File: src/rtl/instruction_fetch_unit.sv
// Instruction fetch stage: owns the PC, drives the combinational instruction memory
// and fills the IF/ID pipeline register, handling stall, flush, redirect and fetch faults.
module instruction_fetch_unit #(
    parameter logic [31:0] RESET_PC = 32'h0000_0000,
    parameter logic [31:0] IMEM_TOP = 32'h0000_FFFC
) (
    input  logic        clk,
    input  logic        rst_n,
    input  logic        stall,
    input  logic        flush,
    input  logic        redirect_valid,
    input  logic [31:0] redirect_target,
    output logic [31:0] imem_addr,
    input  logic [31:0] imem_instr,
    output logic [31:0] ifid_instr,
    output logic [31:0] ifid_pc,
    output logic [31:0] ifid_pc_plus4,
    output logic        ifid_valid,
    output logic        fetch_fault,
    output logic [31:0] fault_pc,
    output logic [31:0] fetch_count
);

    localparam logic [1:0] BOOT  = 2'd0;
    localparam logic [1:0] RUN   = 2'd1;
    localparam logic [1:0] FAULT = 2'd2;

    logic [1:0]  state;
    logic [31:0] pc;
    logic [31:0] pc_plus4;
    logic        pc_bad;

    assign pc_plus4    = pc + 32'd4;
    assign pc_bad      = (pc[1:0] != 2'b00) || (pc > IMEM_TOP);
    assign imem_addr   = pc;
    assign fetch_fault = (state == FAULT);

    // A fault on the current pc outranks every request from later stages;
    // a redirect outranks stall so a taken branch is never lost behind a hazard.
    always_ff @(posedge clk or negedge rst_n) begin
        if (!rst_n) begin
            state         <= BOOT;
            pc            <= RESET_PC;
            ifid_instr    <= 32'h0;
            ifid_pc       <= 32'h0;
            ifid_pc_plus4 <= 32'h0;
            ifid_valid    <= 1'b0;
            fault_pc      <= 32'h0;
            fetch_count   <= 32'h0;
        end else begin
            case (state)
                BOOT: begin
                    state <= RUN;
                end
                RUN: begin
                    if (pc_bad) begin
                        state      <= FAULT;
                        fault_pc   <= pc;
                        ifid_instr <= 32'h0;
                        ifid_valid <= 1'b0;
                    end else if (redirect_valid) begin
                        pc         <= redirect_target;
                        ifid_instr <= 32'h0;
                        ifid_valid <= 1'b0;
                    end else if (stall && flush) begin
                        ifid_instr <= 32'h0;
                        ifid_valid <= 1'b0;
                    end else if (stall) begin
                        state <= RUN;
                    end else if (flush) begin
                        pc         <= pc_plus4;
                        ifid_instr <= 32'h0;
                        ifid_valid <= 1'b0;
                    end else begin
                        ifid_instr    <= imem_instr;
                        ifid_pc       <= pc;
                        ifid_pc_plus4 <= pc_plus4;
                        ifid_valid    <= 1'b1;
                        pc            <= pc_plus4;
                        fetch_count   <= fetch_count + 32'd1;
                    end
                end
                FAULT: begin
                    state <= FAULT;
                end
                default: begin
                    state <= FAULT;
                end
            endcase
        end
    end

endmodule

File: config.mk
export PLATFORM = asap7
export DESIGN_NAME = instruction_fetch_unit
export DESIGN_NICKNAME = d
export VERILOG_FILES = /design/src/rtl/instruction_fetch_unit.sv
export SDC_FILE = /design/constraint.sdc
export NUM_CORES = 1
export LEC_CHECK = 0
export BUFFER_PORTS_ARGS = -buffer_cell BUFx2_ASAP7_75t_R
export CORE_MARGIN = 2
export CORE_UTILIZATION = 35
export CORNER = TC
export CTS_BUF_LIST = BUFx16f_ASAP7_75t_R
export CTS_CLUSTER_SIZE = 25
export DETAILED_ROUTE_END_ITERATION = 16
export GPL_ROUTABILITY_DRIVEN = 0
export PLACE_DENSITY = 0.63
export SYNTH_ARGS = -nofsm -noshare
export SYNTH_HDL_FRONTEND = slang
export SYNTH_SLANG_ARGS = --single-unit
File: constraint.sdc
# times in ps, capacitances in fF
create_clock -name clk -period 440 [get_ports clk]
set_input_delay 110 -clock clk [delete_from_list [all_inputs] [get_ports clk]]
set_output_delay 110 -clock clk [all_outputs]
set_load 5 [all_outputs]
==> reports/results.txt <==
yosys warns -> 1
post-CTS setup repair buffer count -> 0
post-placement cell area -> 160.5 sq um
post-CTS resize count -> 0
clk_skew -> 7.010 ps
Crit Reg-Reg Endpoint -> imem_addr[15]
Hold Buf Count CTS -> 0
DIE HEIGHT -> 23.32 microns
Nets -> 1382
M4 Wirelength -> 498 microns
DR vias -> 9423
final setup vio count -> 0
dpl hpwl -> 2620 microns
CTS tree -> built
Worst Path Class, Setup -> flip-flop to flip-flop
Multi-input gate area -> 45.07 sq um
CP max-delay cell -> DFFASRHQNx1
Power Dens Cells -> 5483 mW/mm^2
largest area contributor in the netlist -> DFFASRHQNx1
Post-Syn Instances -> 871
1st-iter DRT viols -> 229
port buffer count -> 262
Final Power -> 0.0009216 W
Synth top area share -> 0.5603
Worst EP required -> 479 ps
CP peak stage delay -> 83 ps
Post-route DRC -> 0
Worst-Skew Late Latency -> 63 ps
TritonCTS Buffers -> 17
H-Tree Depth -> 4
Total GRT Usage -> 0.07500
ratio of cells with drive above 1 in the final layout -> 0.3575
Routed M3 length -> 1491 microns
Antenna Nets Post-Route -> 0
Stages on worst setup path -> 6
Max Clk Rate -> 2794 MHz
cell area after layout -> 168.1 sq um
asr flop ratio synth -> 1.000
CP delay by family, top -> simple AND/OR/NAND/NOR gates
clock buffer depth -> 2
Critical Path, Cell by Cell -> AND4x1, NAND3x1, OR3x1, BUFx3, AOI21x1, OAI22x1
CP startpoint -> imem_addr[26]
Hold Path Class -> input port to async pin
n_diodes -> 0
area grow syn2layout -> 28.73%
VDD IR-drop max -> 3450 uV
Post-synth top flop -> DFFASRHQNx1
DR WL/cell -> 2.335 microns
WL M2 -> 1298 microns
I/O pins -> 263
setup_tns -> 0 ps
library cells used by synthesis -> 31
fin crit period -> 357.9 ps
CTS clk-pin slew, worst paths -> 15 ps
crit-path max FO -> 14
Reg-to-Reg Start -> imem_addr[26]
CP arrival -> 397 ps
mapped cell area -> 130.6 sq um
first-pass GRT wire length -> 5058 microns
largest net degree at the start of global routing -> 77
CP Buf/Inv Count -> 1
Area contributors post-synth -> DFFASRHQNx1 56%, INVx1 6.6%, OA21x2 5.0%, NAND2x1 4.0%, AND2x2 3.8%
drt total wl -> 3423 microns
Worst Tran Pin Value -> 232.0 ps
Commonest cells post-synth -> 198 x INVx1, 193 x DFFASRHQNx1, 64 x OA21x2, 59 x NAND2x1, 56 x AND2x2
Die X -> 23.32 microns
CP endpoint -> imem_addr[15]
vias in the first global route -> 8444
Core Region -> 363.3 sq um
Die Area -> 543.6 sq um
Synth Register Bits -> 193
top-count cell post-synth -> INVx1
DRT Pass-1 Iters -> 4
Hold Vio Cnt, Final -> 0
Maximum Capacitance Violations -> 0
Via density -> 6.428
syn_area_per_cell -> 0.1499 sq um
initial core utilization -> 0.3594
Crit. End Element -> flip-flop
Clock Sinks -> 193
register area -> 73.16 sq um
sequential-to-total area share from yosys stat -> 0.5603
Tcrit/Tclk final -> 0.8135
worst reg2reg path depth -> 6
fillers -> 1893
crit path launch type -> flip-flop
final slew viol count -> 0
Slew HR -> 0.2750
gr ovfl total -> 0
Std-Cell Rows -> 70
r2r setup slk -> 82 ps
RSZ-0062 raised after global routing -> false
CTS root buf -> BUFx16f
Leakage -> 134.8 nW
outcome -> finished, final reports clean
==> state kept, by name, indices dropped and copies added, names as in the netlist <==
register,count
imem_addr,32
ifid_pc_plus4,30
ifid_instr,32
fetch_count,32
state,2
ifid_pc,32
fault_pc,32
ifid_valid,1
==> through the flow <==
step	hold slack, ps	util	worst slack, ps	std cells
after CTS	56.03	0.4626	81.59	1466
after floorplan	55.97	-	80.37	1063
after global routing	50.72	0.4626	71.95	1466
after global placement	58.43	0.4417	59.04	1434
final	55.41	0.4626	82.08	1466
after detailed placement	59.48	0.4417	60.41	1434
==> per-layer routing <==
layer	GRT usage	share of wire
M7	0	0
M6	0	0
M5	0.02052	0.039
M4	0.04497	0.15
M3	0.1384	0.44
M2	0.1667	0.38
==> layout make-up <==
class                           count  area share
Clock buffer                       17     0.03244
Tap cell                          140     0.02429
Sequential cell                   193      0.4352
Multi-Input combinational cell    430      0.2681
Clock inverter                     15     0.01284
Tie cell                          193     0.05022
Inverter                          198     0.05152
Timing Repair Buffer              280      0.1253
==> power by group <==
part | switching, W | total (W) | internal, W
Combinational | 0.0000499 | 0.0000761 | 0.0000262
Sequential | 0.00000548 | 0.000340 | 0.000335
Clock | 0.000224 | 0.000505 | 0.000281
Total | 0.000280 | 0.000922 | 0.000642
==> worst reg2reg max path, stage delays in order, from the launching register on <==
cell	delay [ps]
DFFASRHQNx1	83
AND4x1	41
NAND3x1	49
OR3x1	81
BUFx3	51
AOI21x1	14
OAI22x1	16
==> how the worst min path moves through the flow <==
stage / startpoint / endpoint / depth (start not counted)
2_1_floorplan: ifid_pc_plus4[3] / ifid_pc_plus4[3] / 1
3_3_place_gp: ifid_pc_plus4[16] / ifid_pc_plus4[16] / 1
3_5_place_dp: ifid_pc_plus4[16] / ifid_pc_plus4[16] / 1
4_1_cts: rst_n / fetch_count[7] / 1
5_1_grt: rst_n / fetch_count[7] / 1
6_report: rst_n / fetch_count[7] / 1
==> cells in the final DEF (no fill, tap or decap), types with 17 or more instances in the layout <==
cell type	synthesis	routed
NAND2x1	59	59
AO21x1	37	37
NOR2x1	22	22
AND2x2	56	56
BUFx2	44	261
DFFASRHQNx1	193	193
OR4x1	25	25
AO22x1	32	32
OR3x1	21	21
XNOR2x2	27	27
TIEHIx1	1	193
OA21x2	64	64
BUFx16f	0	17
INVx1	198	199
==> logic make-up after synthesis <==
kind of cell           Yosys count  share of synthesized area
flip-flops                     193                     0.5603
AND/OR/NAND/NOR                230                     0.1630
other                            1                  0.0003350
buffers and inverters          247                    0.09424
AO/OA/AOI/OAI                  167                     0.1409
XOR/XNOR                        33                    0.04120
No activity file was read; power rests on OpenSTA's default activity.
